### src/rtl/poly_eval_pkg.sv
// Shared types and default sizing for the Horner polynomial evaluator.
package poly_eval_pkg;

  localparam int DEFAULT_WIDTH  = 8;
  localparam int DEFAULT_DEGREE = 2;

  typedef enum logic [2:0] {
    S_IDLE,
    S_LOAD,
    S_LOAD_WAIT,
    S_CALC,
    S_DONE
  } state_t;

endpackage

### src/rtl/poly_mac.sv
// One Horner step: acc*x + coef truncated to WIDTH bits, with overflow flagged
// whenever any bit above WIDTH in the full-precision sum is set.
module poly_mac #(
  parameter int WIDTH = 8
) (
  input  logic [WIDTH-1:0] acc,
  input  logic [WIDTH-1:0] x,
  input  logic [WIDTH-1:0] coef,
  output logic [WIDTH-1:0] sum,
  output logic             ovf
);

  localparam int WIDE = 2 * WIDTH + 1;

  logic [WIDE-1:0] full;

  assign full = WIDE'(acc) * WIDE'(x) + WIDE'(coef);
  assign sum  = full[WIDTH-1:0];
  assign ovf  = |full[WIDE-1:WIDTH];

endmodule

### src/rtl/poly_eval.sv
// Polynomial evaluator: operands arrive one per Go pulse (a_N .. a_0, then x),
// then p(x) is computed by Horner's rule, one multiply-add per clock.
module poly_eval
  import poly_eval_pkg::*;
#(
  parameter int WIDTH  = DEFAULT_WIDTH,
  parameter int DEGREE = DEFAULT_DEGREE
) (
  input  logic             Clock,
  input  logic             Reset,
  input  logic             Go,
  input  logic [WIDTH-1:0] DataIn,
  output logic [WIDTH-1:0] DataResult,
  output logic             ResultValid,
  output logic             Overflow
);

  localparam int IW    = $clog2(DEGREE + 2);
  // Array is padded to a power of two so idx can address it at full width.
  localparam int SLOTS = 1 << IW;
  localparam logic [IW-1:0] IDX_FIRST = IW'(DEGREE + 1);
  localparam logic [IW-1:0] IDX_TOP   = IW'(DEGREE);
  localparam logic [IW-1:0] IDX_ONE   = IW'(1);

  state_t           state_reg;
  logic [IW-1:0]    idx_reg;
  logic [WIDTH-1:0] coef_reg [SLOTS];
  logic [WIDTH-1:0] x_reg;
  logic [WIDTH-1:0] acc_reg;
  logic [WIDTH-1:0] result_reg;
  logic             x_loaded_reg;
  logic             valid_reg;
  logic             ovf_reg;

  logic [IW-1:0]    idx_prev;
  logic [WIDTH-1:0] mac_coef;
  logic [WIDTH-1:0] mac_sum;
  logic             mac_ovf;

  // Slot idx holds a_(idx-1); idx == 0 selects the x operand during loading.
  assign idx_prev = idx_reg - IDX_ONE;
  assign mac_coef = coef_reg[idx_prev];

  poly_mac #(
    .WIDTH(WIDTH)
  ) u_mac (
    .acc (acc_reg),
    .x   (x_reg),
    .coef(mac_coef),
    .sum (mac_sum),
    .ovf (mac_ovf)
  );

  always_ff @(posedge Clock or posedge Reset) begin
    if (Reset) begin
      state_reg    <= S_IDLE;
      idx_reg      <= IDX_FIRST;
      x_reg        <= '0;
      acc_reg      <= '0;
      result_reg   <= '0;
      x_loaded_reg <= 1'b0;
      valid_reg    <= 1'b0;
      ovf_reg      <= 1'b0;
      for (int i = 0; i < SLOTS; i++) begin
        coef_reg[i] <= '0;
      end
    end else begin
      case (state_reg)
        S_IDLE, S_DONE: begin
          if (Go) begin
            coef_reg[IDX_TOP] <= DataIn;
            idx_reg           <= IDX_TOP;
            x_loaded_reg      <= 1'b0;
            valid_reg         <= 1'b0;
            ovf_reg           <= 1'b0;
            state_reg         <= S_LOAD_WAIT;
          end
        end
        S_LOAD: begin
          if (Go) begin
            if (idx_reg == '0) begin
              x_reg        <= DataIn;
              x_loaded_reg <= 1'b1;
            end else begin
              coef_reg[idx_prev] <= DataIn;
              idx_reg            <= idx_prev;
            end
            state_reg <= S_LOAD_WAIT;
          end
        end
        S_LOAD_WAIT: begin
          // A capture only counts once Go has returned low.
          if (!Go) begin
            if (x_loaded_reg) begin
              acc_reg      <= coef_reg[IDX_TOP];
              idx_reg      <= IDX_TOP;
              x_loaded_reg <= 1'b0;
              state_reg    <= S_CALC;
            end else begin
              state_reg <= S_LOAD;
            end
          end
        end
        S_CALC: begin
          acc_reg <= mac_sum;
          if (mac_ovf) begin
            ovf_reg <= 1'b1;
          end
          if (idx_reg == IDX_ONE) begin
            result_reg <= mac_sum;
            valid_reg  <= 1'b1;
            idx_reg    <= IDX_FIRST;
            state_reg  <= S_DONE;
          end else begin
            idx_reg <= idx_prev;
          end
        end
        default: begin
          state_reg <= S_IDLE;
        end
      endcase
    end
  end

  assign DataResult  = result_reg;
  assign ResultValid = valid_reg;
  assign Overflow    = ovf_reg;

endmodule

### config.mk
export PLATFORM = asap7
export DESIGN_NAME = poly_eval
export DESIGN_NICKNAME = d
export VERILOG_FILES = /design/src/rtl/poly_eval_pkg.sv /design/src/rtl/poly_mac.sv /design/src/rtl/poly_eval.sv
export SDC_FILE = /design/constraint.sdc
export NUM_CORES = 1
export LEC_CHECK = 0
export BUFFER_PORTS_ARGS = -buffer_cell BUFx2_ASAP7_75t_R
export CAP_MARGIN = 15
export CORE_MARGIN = 1
export CORE_UTILIZATION = 63
export CORNER = BC
export DETAILED_ROUTE_END_ITERATION = 16
export PLACE_DENSITY = 0.83
export SYNTH_ARGS = -nofsm -noshare
export SYNTH_HDL_FRONTEND = slang
export SYNTH_SLANG_ARGS = --single-unit
### constraint.sdc
# times in ps, capacitances in fF
create_clock -name Clock -period 760 [get_ports Clock]
set_input_delay 190 -clock Clock [delete_from_list [all_inputs] [get_ports Clock]]
set_output_delay 190 -clock Clock [all_outputs]
set_load 5 [all_outputs]
# Yosys cells after proc, flatten, opt, wreduce, memory -nomap -nowiden
# Cells that the tools add are included.
# W data, S select, Z words.
word_totals:
  ff_bits: 64
  input_bits: 11
  output_inout_bits: 10
  wordCells: 88
classes:
  addsub: 2
  n_mul: 1
  n_lt_le_gt_ge: 2
  n_eq_ne: 14
  n_mux: 34
  bitwise: 2
  reduce_logical: 21
ops:
  columns: ["operator", "n"]
  rows:
  - ["$mux W8", 6]
  - ["$bwmux W32", 1]
  - ["$mux W16", 2]
  - ["$pmux W8 S2", 2]
  - ["$reduce_and A3 Y1", 6]
  - ["$add A16 B8 Y17", 1]
  - ["$bmux W8 S2", 1]
  - ["$demux W8 S2", 1]
  - ["$mul A8 B8 Y16", 1]
  - ["$ne A2 B2 Y1 const B", 8]
  - ["$mux W2", 7]
  - ["$mux W3", 3]
  - ["$pmux W3 S3", 1]
  - ["$reduce_or A9 Y1", 1]
  - ["$pmux W2 S4", 1]
  - ["$eq A3 B2 Y1 const B", 2]
  - ["$mux W1", 6]
  - ["$reduce_and A6 Y1", 1]
  - ["$reduce_bool A2 Y1", 3]
  - ["$reduce_and A5 Y1", 1]
  - ["$pmux W1 S2", 2]
  - ["$reduce_and A4 Y1", 1]
  - ["$reduce_bool A4 Y1", 1]
  - ["$eq A3 B1 Y1 const B", 1]
  - ["16 further kinds", 16]

# Longest topological paths before layout
# Gate-level depths: netlist of the first run.
depth:
  depth_word: 10
  mapped_depth: 23
  ltp_nobuf: 21

# Hierarchy
# From an unflattened synthesis of the first run, not the netlist that was laid out.
hier_totals:
  hier_cells: 640
  area_unflattened_um2: 80.700
modules_own_cells:
  columns: ["mod", "n_inst", "cells_per_inst", "area_per_inst_um2", "seq_area_each_um2"]
  rows:
  - ["poly_eval", 1, 311, 44.396, 21.228]
  - ["poly_mac", 1, 329, 36.304, 0.000]

# Least setup slack after synthesis of the first run
# Ideal clock, no wire load.
synth_path:
  path_kind: "flip-flop to flip-flop"
  startpoint: "reg idx_reg[0]"
  endpoint: "reg ovf_reg, in the netlist Overflow"
  setup_ps: 15.5
  t_arrival_ps: 553.0
  required_ps: 744.5
  path_slack_ps: 191.5
  path_stages_with_launch: 24
  n_path_buf: 2
  period_less_slack_ps: 568.5
  cell_sequence: "DFFASRHQNx1 > BUFx2 > BUFx2 > AND2x2 > AO21x1 > OAI22x1 > FAx1 > INVx1 > FAx1 > XNOR2x2 > XNOR2x1 > XNOR2x2 > FAx1 > INVx1 > FAx1 > MAJx2 > OA221x2 > OR5x1 > AND5x1 > MAJx2 > MAJx2 > XNOR2x1 > AND5x1 > OAI22x1"
synth_via:
  elab_chain_len: 9
synth_lines:
  columns: ["item", "line_no", "text"]
  rows:
  - ["from (decl)", "poly_eval.sv:26", "logic [IW-1:0] idx_reg;"]
  - ["from (signal assigned)", "poly_eval.sv:86", "idx_reg <= idx_prev;"]
  - ["from (signal assigned)", "poly_eval.sv:115", "idx_reg <= idx_prev;"]
  - ["$sub A2 B1 Y2", "poly_eval.sv:41", "assign idx_prev = idx_reg - IDX_ONE;"]
  - ["$not A2 Y3 (implied by the code)", "poly_eval.sv:42", "assign mac_coef = coef_reg[idx_prev];"]
  - ["$bmux W8 S2", "poly_eval.sv:42", null]
  - ["$mux W8 (implied by the code) (2 in a row)", "poly_eval.sv:42", null]
  - ["$add A16 B8 Y17", "poly_mac.sv:17", "assign full = WIDE'(acc) * WIDE'(x) + WIDE'(coef);"]
  - ["$reduce_or A9 Y1", "poly_mac.sv:19", "assign ovf = |full[WIDE-1:WIDTH];"]
  - ["$ne A2 B2 Y1 (no line)", null, null]
  - ["$reduce_and A3 Y1 (no line)", null, null]
  - ["to (signal assigned)", "poly_eval.sv:63", "ovf_reg <= 1'b0;"]
  - ["to (signal assigned)", "poly_eval.sv:75", "ovf_reg <= 1'b0;"]
  - ["to (signal assigned)", "poly_eval.sv:107", "ovf_reg <= 1'b1;"]
  - ["to (decl)", "poly_eval.sv:33", "logic ovf_reg;"]
# Every way passes these cells. The select of a mux whose other input is x is not followed.
# A chain may end at the register's enable or synchronous reset.

# Worst setup path after layout of the first run
# Same ends and word-level chain as after synthesis.

==> results.md, run 1 <==
* Outcome: finished clean
* 1st-iter DRT viols at ~110
* CP cell instances: BUFx3 -> INVx1 -> NAND2x1 -> OAI22x1 -> FAx1 -> INVx1 -> FAx1 -> XNOR2x2 -> XNOR2x1 -> XNOR2x2 -> FAx1 -> INVx1 -> FAx1 -> MAJx2 -> OA221x2 -> OR5x1 -> AND5x1 -> MAJx2 -> MAJx2 -> XNOR2x1 -> AND5x1 -> OAI22x1
* R2R cell count at 22
* Setup CP Type: reg2reg
* Via-to-Cell Ratio at around 7
* Worst-Skew Late Latency at approximately 45 ps
* Largest net degree at the start of global routing at 31
* Total global routing overflow at 0
* RSZ-0062 raised after global routing: false
* Synth warn at 1
* Post-DP HPWL at around 1100 microns
* CP bufs+invs at 4
* DRT Wirelength at ~1300 microns
* Final setup vio count at 0
* Pre-antenna DRT Iters at 3
* Layout cell share with drive strength beyond 1 at between 20 and 30%
* Total number of vias at between 4000 and 5000
* Syn_area_per_cell at between 0.1 and 0.15 sq um
* Req. time, crit path at about 790 ps
* GPL Wtd Cong at 0.579
* Top FF cell, synth: DFFASRHQNx1
* DR WL/cell at ~1.8 microns
* Hold endpoint: x_loaded_reg$_DFFE_PP0P_
* Crit-path most repeated cell: FAx1
* CP Data Arrival Time at 645 ps
* Cells after Synth at slightly below 600
* Final ANT Viol Nets at 0
* Number of global-route vias before repair at 4630
* Final min period at between 600 and 700 ps
* Row count at 40
* Largest register FFs at 24
* Root Driver: BUFx4
* FF+latch count, synth at 56
* Post-cts hold buffer count at 0
* CP max-delay cell: FAx1
* Tcrit/Tclk final at around four fifths
* Area leader, netlist: DFFASRHQNx1
* Total clock buffers created by CTS at 5
* Fin nets at a little under 700
* Async S/R FF share, synth at between 90% and 100%
* Yosys top cell area share at 27.6%
* Final Max Slew Viols at 0
* Die X at between 10 and 15 microns
* Endpoints failing hold at 0
* Clk pin slew, worst setup/hold paths at between 20 and 25 ps
* Syn Std Cell Area at roughly 77 sq um
* Fmax at around 1600 MHz
* WL M2 at ~450 microns
* Setup TNS at 0 ps
* First-pass GRT wire length at between 2000 and 2500 microns
* Gr usage total at under 10%
* # DRC at 0
* Slew HR at a little under two fifths
* Antenna cells at 0
* Crit end category: flop
* Setup Buffers After CTS at 0
* M3 WL at just over 700 microns
* Synth area leaders: DFFASRHQNx1 (28%), FAx1 (10%), NOR2x1 (8.0%)
* M4 WL at approximately 140 microns
* Worst slew pin tran at ~200 ps
* Reg2Reg Setup Slack at 146 ps
* DIE HEIGHT at 13.1 microns
* Port buffer count at 20
* Clock skew at between 3 and 4 ps
* Worst-path fanout max at 21
* Core footprint at 119 sq um
* Worst min-delay path class: reg2reg
* Layout overhead on the synthesized area at 4.91%
* Clock sink count at between 50 and 60
* CP delay by family, top: adder cells
* Cts repair resizes at 0
* Max H-tree Level at 2
* Hold Crit Depth at 1
* Dpl ws at roughly 150 ps
* Setup ws final at about 150 ps
* CTS tree: built
* CP Launch Type: flop
* Max-cap viol count at 0
* Hold path start: x_loaded_reg$_DFFE_PP0P_
* Sequential fraction of the synthesis area at roughly 28%
* Largest stage delay on the critical path at roughly 49 ps
* Die area at 170 sq um
* Clock Tree Buf Depth at 2
* Library cells used by synthesis at 40
* Worst flop-to-flop path startpoint: idx_reg[0]$_DFFE_PP1P_
* R2r endpoint: Overflow$_DFFE_PP0P_
* I/O pins at 21
* Starting Density at between 60% and 70%
[kinds of logic after synthesis]
kind of cell               count (synthesis)  share of synthesized area (%)
AOI/OAI and AO/OA                        106                           15.2
xor gates and xnor gates                  52                           11.0
adders and majority gates                 53                           12.6
buffers and inverters                    121                           9.15
DFF                                       56                           27.6
other                                      1                         0.0569
and+or+nand+nor                          206                           24.4
[worst max-delay path by stage]
stage          cells after the start              endpoint  slack, ps              startpoint
6_report                          22  Overflow$_DFFE_PP0P_        146  idx_reg[0]$_DFFE_PP1P_
3_3_place_gp                      20  Overflow$_DFFE_PP0P_        166  idx_reg[1]$_DFFE_PP1P_
2_1_floorplan                     23  Overflow$_DFFE_PP0P_        192  idx_reg[0]$_DFFE_PP1P_
5_1_grt                           22  Overflow$_DFFE_PP0P_        126  idx_reg[0]$_DFFE_PP1P_
3_5_place_dp                      20  Overflow$_DFFE_PP0P_        151  idx_reg[1]$_DFFE_PP1P_
4_1_cts                           22  Overflow$_DFFE_PP0P_        150  idx_reg[0]$_DFFE_PP1P_
[area by class of cell]
type,instances,area (sq um)
sequential,56,21.2
fill,635,38.3
clock buffer,6,0.583
timing repair buffer,22,1.63
clock inverter,1,0.102
tie,56,2.45
tap,80,2.33
inverter,86,3.76
multi-input combinational,417,48.6
[cells in the mapped netlist, drive strengths merged (5+ instances only)]
library cell,instances
OA211,14
NOR2,75
OA21,34
AO21,34
MAJ,15
AOI21,5
XNOR2,40
OR3,14
FA,38
AND2,13
NAND2,59
INV,86
OAI22,7
XOR2,12
BUF,35
OR2,16
DFFASRHQN,56
AND3,17
[worst reg2reg max path, stage by stage (launching register included)]
cell         delay [ps]
DFFASRHQNx1          42
BUFx3                30
INVx1                32
NAND2x1              41
OAI22x1              25
FAx1                 37
INVx1                13
FAx1                 49
XNOR2x2              34
XNOR2x1              20
XNOR2x2              25
FAx1                 19
INVx1                15
FAx1                 23
MAJx2                30
OA221x2              28
OR5x1                33
AND5x1               22
MAJx2                22
MAJx2                21
XNOR2x1              14
AND5x1               16
OAI22x1              10
[placed cells by master, fill, tap and decap left out, types with 3 or more instances in the layout]
master / netlist / layout
OAI21x1: 3 / 3
XOR2x2: 11 / 11
OA211x2: 14 / 14
BUFx2: 25 / 21
AND3x1: 17 / 17
NAND2x1: 59 / 59
INVx1: 86 / 86
OA21x2: 34 / 34
AOI21x1: 5 / 5
OR2x2: 15 / 15
OR3x1: 13 / 13
NOR2x2: 5 / 5
MAJx2: 15 / 15
BUFx4: 0 / 5
XNOR2x2: 34 / 34
NOR2x1: 70 / 70
OAI22x1: 7 / 7
FAx1: 38 / 38
XNOR2x1: 6 / 6
AND5x1: 3 / 3
OR4x1: 3 / 3
AND2x2: 13 / 13
DFFASRHQNx1: 56 / 56
TIEHIx1: 1 / 56
AO21x1: 34 / 34
[routing by layer]
metal | part of all wire (%) | GRT usage [%] | up-vias
M1 | - | - | 1828
M2 | 34 | 23.5 | 2806
M3 | 54 | 21.7 | 320
M4 | 11 | 1.83 | 10
M5 | 0.69 | 0.959 | 0
M6 | 0 | 0 | 0
M7 | 0 | 0 | -
[stage by stage]
stage / hold WS (ps) / area, sq um / utilization, % / instances
2_1_floorplan: 37.3 / 79.3 / - / 650
3_3_place_gp: 42.4 / 80.0 / 67.3 / 717
3_5_place_dp: 42.5 / 80.0 / 67.3 / 717
4_1_cts: 42.7 / 80.7 / 67.8 / 724
5_1_grt: 44.2 / 80.7 / 67.8 / 724
6_report: 42.3 / 80.7 / 67.8 / 724
Power of run 1 is left out: the tool's default activity adds up to more than one toggle a clock period on the data nets, which glitch-free logic cannot reach.
==> run 2, diff against run 1 <==
--- a/config.mk
+++ b/config.mk
@@ -5,13 +5,14 @@
 export SDC_FILE = /design/constraint.sdc
 export NUM_CORES = 1
 export LEC_CHECK = 0
+export ABC_AREA = 1
 export BUFFER_PORTS_ARGS = -buffer_cell BUFx2_ASAP7_75t_R
 export CAP_MARGIN = 15
 export CORE_MARGIN = 1
-export CORE_UTILIZATION = 63
+export CORE_UTILIZATION = 57
 export CORNER = BC
 export DETAILED_ROUTE_END_ITERATION = 16
-export PLACE_DENSITY = 0.83
+export PLACE_DENSITY = 0.79
 export SYNTH_ARGS = -nofsm -noshare
 export SYNTH_HDL_FRONTEND = slang
 export SYNTH_SLANG_ARGS = --single-unit
==> constraint.sdc (replaced) <==
# times in ps, capacitances in fF
create_clock -name Clock -period 550 [get_ports Clock]
set_input_delay 137.5 -clock Clock [delete_from_list [all_inputs] [get_ports Clock]]
set_output_delay 137.5 -clock Clock [all_outputs]
set_load 5 [all_outputs]
==> run 2 against run 1 <==
Against the previous run: final cell count is 14% higher; first-iteration DRC count is 58% higher; hold slack better by 2.3 ps; global-route usage is 0.66 points lower; area after synthesis is 4.4% higher; die area is 13% higher; flip-flop and latch count stayed put; largest cell class unchanged; critical path type unchanged; count of clock-buffer cells in the layout is 1 lower; routed wire length is 5.0% higher.
==> results.md, run 2 <==
* Final core occ at between 60% and 70%
* Req. time, crit path at around 600 ps
* RSZ-0062 raised after global routing: false
* Commonest non-fill, non-tap cell in the layout: INVx1
* CP cell instances: INVx1 -> NOR2x1 -> AO22x1 -> AO21x1 -> FAx1 -> INVx1 -> FAx1 -> INVx1 -> AND3x1 -> FAx1 -> INVx1 -> FAx1 -> OR4x1 -> AOI21x1 -> AOI21x1 -> NOR2x1 -> OAI21x1 -> XOR2x2 -> NAND3x1 -> NOR3x1 -> OAI21x1
* Worst slew pin tran at approximately 160 ps
* Die area at ~190 sq um
* Endpoints failing hold at 0
* Sequential fraction of the synthesis area at 26.4%
* Antenna cells at 0
* Clock Tree Buf Depth at 2
* Layout cell share with drive strength beyond 1 at ~17%
* Max H-tree Level at 2
* Outcome: finished clean
* Setup CP Type: reg2reg
* Layout overhead on the synthesized area at 7.15%
* # DRC at 0
* CP max-delay cell: DFFASRHQNx1
* CTS tree: built
* Syn_area_per_cell at between 0.1 and 0.15 sq um
* Die X at around 14 microns
* I/O pins at 21
* Total clock buffers created by CTS at 5
* Synth warn at 1
* DIE HEIGHT at about 14 microns
* Port buffer count at 20
* GPL Wtd Cong at 0.582
* CP bufs+invs at 4
* Final ANT Viol Nets at 0
* Clk pin slew, worst setup/hold paths at 24 ps
* Slew HR at between 50% and 60%
* Clock skew at between 4 and 5 ps
* Design area at 86.1 sq um
* CP delay by family, top: adder cells
* Worst min-delay path class: reg2reg
* Number of global-route vias before repair at approximately 5000
* CP Launch Type: flop
* Tcrit/Tclk final at 94.6%
* Yosys top cell area share at between 20% and 30%
* Row count at 43
* Fin nets at slightly below 800
* Final setup vio count at 0
* Max-cap viol count at 0
* Core footprint at around 140 sq um
* Largest register FFs at 24
* Final Max Slew Viols at 0
* Worst-Skew Late Latency at about 47 ps
* Placed Area at 85.0 sq um
* Largest net degree at the start of global routing at 35
* Area leader, netlist: DFFASRHQNx1
* Final min period at ~520 ps
* Library cells used by synthesis at 37
* Starting Density at roughly three fifths
* Post-cts hold buffer count at 0
* Total global routing overflow at 0
* Async S/R FF share, synth at 100%
* Setup TNS at 0 ps
* Synth area leaders: DFFASRHQNx1 (26%), NOR2x1 (13%), FAx1 (9.7%)
* First-pass GRT wire length at between 2000 and 2500 microns
* Top post-synthesis cells by count: INVx1 (143), NOR2x1 (119), AO21x1 (76)
* Clock sink count at 56
* Pre-antenna DRT Iters at 3
* Crit end category: flop
* 1st-iter DRT viols at around 170
* Most frequent cells in the layout: INVx1 (143), NOR2x1 (119), AO21x1 (76), DFFASRHQNx1 (56), TIEHIx1 (56)
* Root Driver: BUFx4
* DR WL/cell at around 1.7 microns
* Post-DP HPWL at approximately 1200 microns
* Via-to-Cell Ratio at 6.54
* Top FF cell, synth: DFFASRHQNx1
* Setup Buffers After CTS at 0
* Gr usage total at under 10%
* Largest stage delay on the critical path at 55 ps
* Most common cell in the netlist: INVx1
* Syn Std Cell Area at between 80 and 90 sq um
* CP Data Arrival Time at approximately 550 ps
* Worst-path fanout max at 10
* Fmax at 1920 MHz
* Total number of vias at 5397
* Cts repair resizes at 0
* DRT Wirelength at 1380 microns
* Cells after Synth at roughly 670
* FF+latch count, synth at between 50 and 60
## run 2: final timing paths
| path | startpoint | slack, ps | endpoint | cells past startpoint |
|---|---|---|---|---|
| max in group asynchronous | Reset | 336 | coef_reg[12]$_DFFE_PP0P_ | 3 |
| min | acc_reg[7]$_DFFE_PP0P_ | 45 | acc_reg[7]$_DFFE_PP0P_ | 1 |
| min reg2reg | acc_reg[7]$_DFFE_PP0P_ | 45 | acc_reg[7]$_DFFE_PP0P_ | 1 |
| max | idx_reg[0]$_DFFE_PP1P_ | 30 | Overflow$_DFFE_PP0P_ | 21 |
| min in group asynchronous | Reset | 124 | x_loaded_reg$_DFFE_PP0P_ | 2 |
| max reg2reg | idx_reg[0]$_DFFE_PP1P_ | 30 | Overflow$_DFFE_PP0P_ | 21 |
## run 2: area by class of cell
type | instances | area (sq um)
Timing Repair Buffer | 31 | 2.42
Fill cell | 769 | 51.2
Inverter | 145 | 6.39
Clock inverter | 3 | 0.539
Sequential cell | 56 | 21.2
Multi-Input combinational cell | 443 | 50.0
Tap cell | 86 | 2.51
Tie cell | 56 | 2.45
Clock buffer | 5 | 0.510
## run 2: per-layer routing
layer	track usage (%)	up-vias	routed length, microns
M4	1.95	21	138
M1	-	2054	-
M7	0	-	0
M5	1.26	0	18
M6	0	0	0
M2	21.6	3020	482
M3	20.0	302	737
## run 2: logic make-up after synthesis
group,after synthesis,synth area share (%)
compound gates,147,18.8
xor+xnor,43,8.64
fa+ha+maj,42,10.3
buf+inv,171,11.2
flops,56,26.4
other cells,1,0.0545
simple gates,211,24.5
## run 2: worst reg2reg max path: cells and delay by family (launching register included)
family	cells	stage delay, ps
AOI/OAI and AO/OA	6	95
xor gates and xnor gates	1	21
adders and majority gates	4	138
buffers and inverters	4	79
DFF	1	55
and+or+nand+nor	6	121
## run 2: through the flow
stage	instances	worst slack, ps	hold slack, ps
floorplan	726	37.2	45.8
global placement	817	39.9	44.6
detailed placement	817	34.3	44.3
CTS	825	31.4	44.9
global route	825	8.62	46.0
finish	825	29.6	44.7
Power of run 2 is left out for the same reason.
==> run 3, diff against run 2 <==
--- a/config.mk
+++ b/config.mk
@@ -6,13 +6,16 @@
 export NUM_CORES = 1
 export LEC_CHECK = 0
 export ABC_AREA = 1
+export ABC_CLOCK_PERIOD_IN_PS = 550
 export BUFFER_PORTS_ARGS = -buffer_cell BUFx2_ASAP7_75t_R
 export CAP_MARGIN = 15
 export CORE_MARGIN = 1
-export CORE_UTILIZATION = 57
+export CORE_UTILIZATION = 58
 export CORNER = BC
+export CTS_BUF_LIST = BUFx8_ASAP7_75t_R
 export DETAILED_ROUTE_END_ITERATION = 16
-export PLACE_DENSITY = 0.79
+export PLACE_DENSITY = 0.8
+export SLEW_MARGIN = 20
 export SYNTH_ARGS = -nofsm -noshare
 export SYNTH_HDL_FRONTEND = slang
 export SYNTH_SLANG_ARGS = --single-unit
==> run 3 against run 2 <==
Against the previous run: first-iteration DRC count decreased by 27%; worst setup slack worse by 4.6 ps; via count is 2.2% lower; clock skew shrank 0.22 ps; sequential share of layout area down 0.054 points; die area down 1.5%; utilization increased by 0.72 points; critical path depth unchanged; cell area up 0.22%; critical endpoint unchanged.
==> results.md, run 3 (same netlist as run 2, synthesis figures left out) <==
* Cts repair resizes at 0
* Hold path start: acc_reg[7]$_DFFE_PP0P_
* Worst min-delay path class: reg2reg
* Gr usage total at under 10%
* Number of global-route vias before repair at slightly above 5000
* Die area at between 150 and 200 sq um
* Fill cells at 719
* Outcome: finished clean
* Total clock buffers created by CTS at 5
* Core footprint at between 100 and 150 sq um
* Setup CP Type: reg2reg
* Req. time, crit path at between 500 and 600 ps
* I/O pins at 21
* Largest net degree at the start of global routing at 31
* GPL Wtd Cong at a little under 0.6
* Via-to-Cell Ratio at approximately 6.4
* Worst-path fanout max at 10
* Commonest non-fill, non-tap cell in the layout: INVx1
* Setup Buffers After CTS at 0
* CP Launch Type: flop
* DIE HEIGHT at around 14 microns
* Root Driver: BUFx8
* Reg2Reg Setup Slack at between 20 and 25 ps
* Fin nets at slightly below 800
* Hold Crit Depth at 1
* CTS tree: built
* Final ANT Viol Nets at 0
* Clock sink count at between 50 and 60
* First-pass GRT wire length at approximately 2300 microns
* Worst slew pin tran at roughly 180 ps
* Most frequent cells in the layout: INVx1 (143), NOR2x1 (119), AO21x1 (76), DFFASRHQNx1 (56), TIEHIx1 (56)
* Clk pin slew, worst setup/hold paths at about 19 ps
* Tcrit/Tclk final at between 90 and 100%
* Worst-Skew Late Latency at 41 ps
* Layout cell share with drive strength beyond 1 at approximately 17%
* Final setup vio count at 0
* Post-cts hold buffer count at 0
* DR WL/cell at 1.65 microns
* Max H-tree Level at 2
* CP cell instances: INVx1 -> NOR2x1 -> AO22x1 -> AO21x1 -> FAx1 -> INVx1 -> FAx1 -> INVx1 -> AND3x1 -> FAx1 -> INVx1 -> FAx1 -> OR4x1 -> AOI21x1 -> AOI21x1 -> NOR2x1 -> OAI21x1 -> XOR2x2 -> NAND3x1 -> NOR3x1 -> OAI21x1
* Total global routing overflow at 0
* Largest stage delay on the critical path at about 54 ps
* Layout overhead on the synthesized area at 7.39%
* Final Max Slew Viols at 0
* Die X at ~14 microns
* Clock skew at about 4.2 ps
* # DRC at 0
* Total number of vias at ~5300
* Crit end category: flop
* RSZ-0062 raised after global routing: false
* Max-cap viol count at 0
* Antenna cells at 0
* Hold endpoint: acc_reg[7]$_DFFE_PP0P_
* CP max-delay cell: DFFASRHQNx1
* CP Data Arrival Time at between 500 and 600 ps
* Starting Density at 59.0%
* Setup TNS at 0 ps
* Row count at 43
* DRT Wirelength at between 1000 and 1500 microns
* Pre-antenna DRT Iters at 5
* 1st-iter DRT viols at 122
* Slew HR at around 45%
* Worst flop-to-flop path startpoint: idx_reg[0]$_DFFE_PP1P_
* Endpoints failing hold at 0
* Clock Tree Buf Depth at 2
* R2r endpoint: Overflow$_DFFE_PP0P_
* Largest register FFs at 24
* Fmax at ~1900 MHz
* Port buffer count at 20
* Final min period at roughly 530 ps
* Post-DP HPWL at 1180 microns
* R2R cell count at 21
==> run 3: routing by layer <==
| layer | vias to the layer above | wire length [microns] | part of all wire [%] | GRT usage, % |
|---|---|---|---|---|
| M1 | 2049 | - | - | - |
| M2 | 2894 | 472 | 35 | 20.7 |
| M3 | 309 | 720 | 53 | 19.9 |
| M4 | 28 | 139 | 10 | 1.88 |
| M5 | 0 | 24 | 1.8 | 1.77 |
| M6 | 0 | 0 | 0 | 0 |
| M7 | - | 0 | 0 | 0 |
==> run 3: worst max-delay path by stage <==
| stage | startpoint | to | slack [ps] | cells after the start |
|---|---|---|---|---|
| final | idx_reg[0]$_DFFE_PP1P_ | Overflow$_DFFE_PP0P_ | 25 | 21 |
| after global routing | idx_reg[0]$_DFFE_PP1P_ | Overflow$_DFFE_PP0P_ | 7 | 21 |
| after CTS | idx_reg[0]$_DFFE_PP1P_ | Overflow$_DFFE_PP0P_ | 29 | 21 |
| after detailed placement | idx_reg[0]$_DFFE_PP1P_ | Overflow$_DFFE_PP0P_ | 31 | 21 |
| after global placement | idx_reg[0]$_DFFE_PP1P_ | Overflow$_DFFE_PP0P_ | 41 | 21 |
| after floorplan | idx_reg[1]$_DFFE_PP1P_ | Overflow$_DFFE_PP0P_ | 37 | 22 |
==> run 3: final cells by class <==
type | instances | area, sq um | share of cell area, %
repair buffers | 29 | 2.25 | 2.60
tie cells | 56 | 2.45 | 2.84
inverters | 145 | 6.39 | 7.40
clock buffers | 5 | 0.875 | 1.01
clock inverters | 3 | 0.539 | 0.626
multi-input cells | 443 | 50.0 | 58.0
flip-flops and latches | 56 | 21.2 | 24.6
well taps | 86 | 2.51 | 2.91
==> run 3: through the flow <==
| stage | worst slack (ps) | area (sq um) | utilization [%] | std cells | hold slack, ps |
|---|---|---|---|---|---|
| floorplan | 37.2 | 82.7 | - | 726 | 45.8 |
| global placement | 40.6 | 84.8 | 62.4 | 815 | 44.8 |
| detailed placement | 31.1 | 84.8 | 62.4 | 815 | 44.8 |
| CTS | 29.5 | 86.2 | 63.4 | 823 | 45.0 |
| global route | 6.52 | 86.2 | 63.4 | 823 | 45.2 |
| finish | 24.9 | 86.2 | 63.4 | 823 | 44.8 |
==> run 3: critical path: cells and delay by family, from the launching register on <==
kind / cells / cell delay, ps
compound gates: 6 / 94
xor+xnor: 1 / 21
fa+ha+maj: 4 / 138
buf+inv: 4 / 80
flops: 1 / 54
simple gates: 6 / 121
Power of run 3 is left out for the same reason.
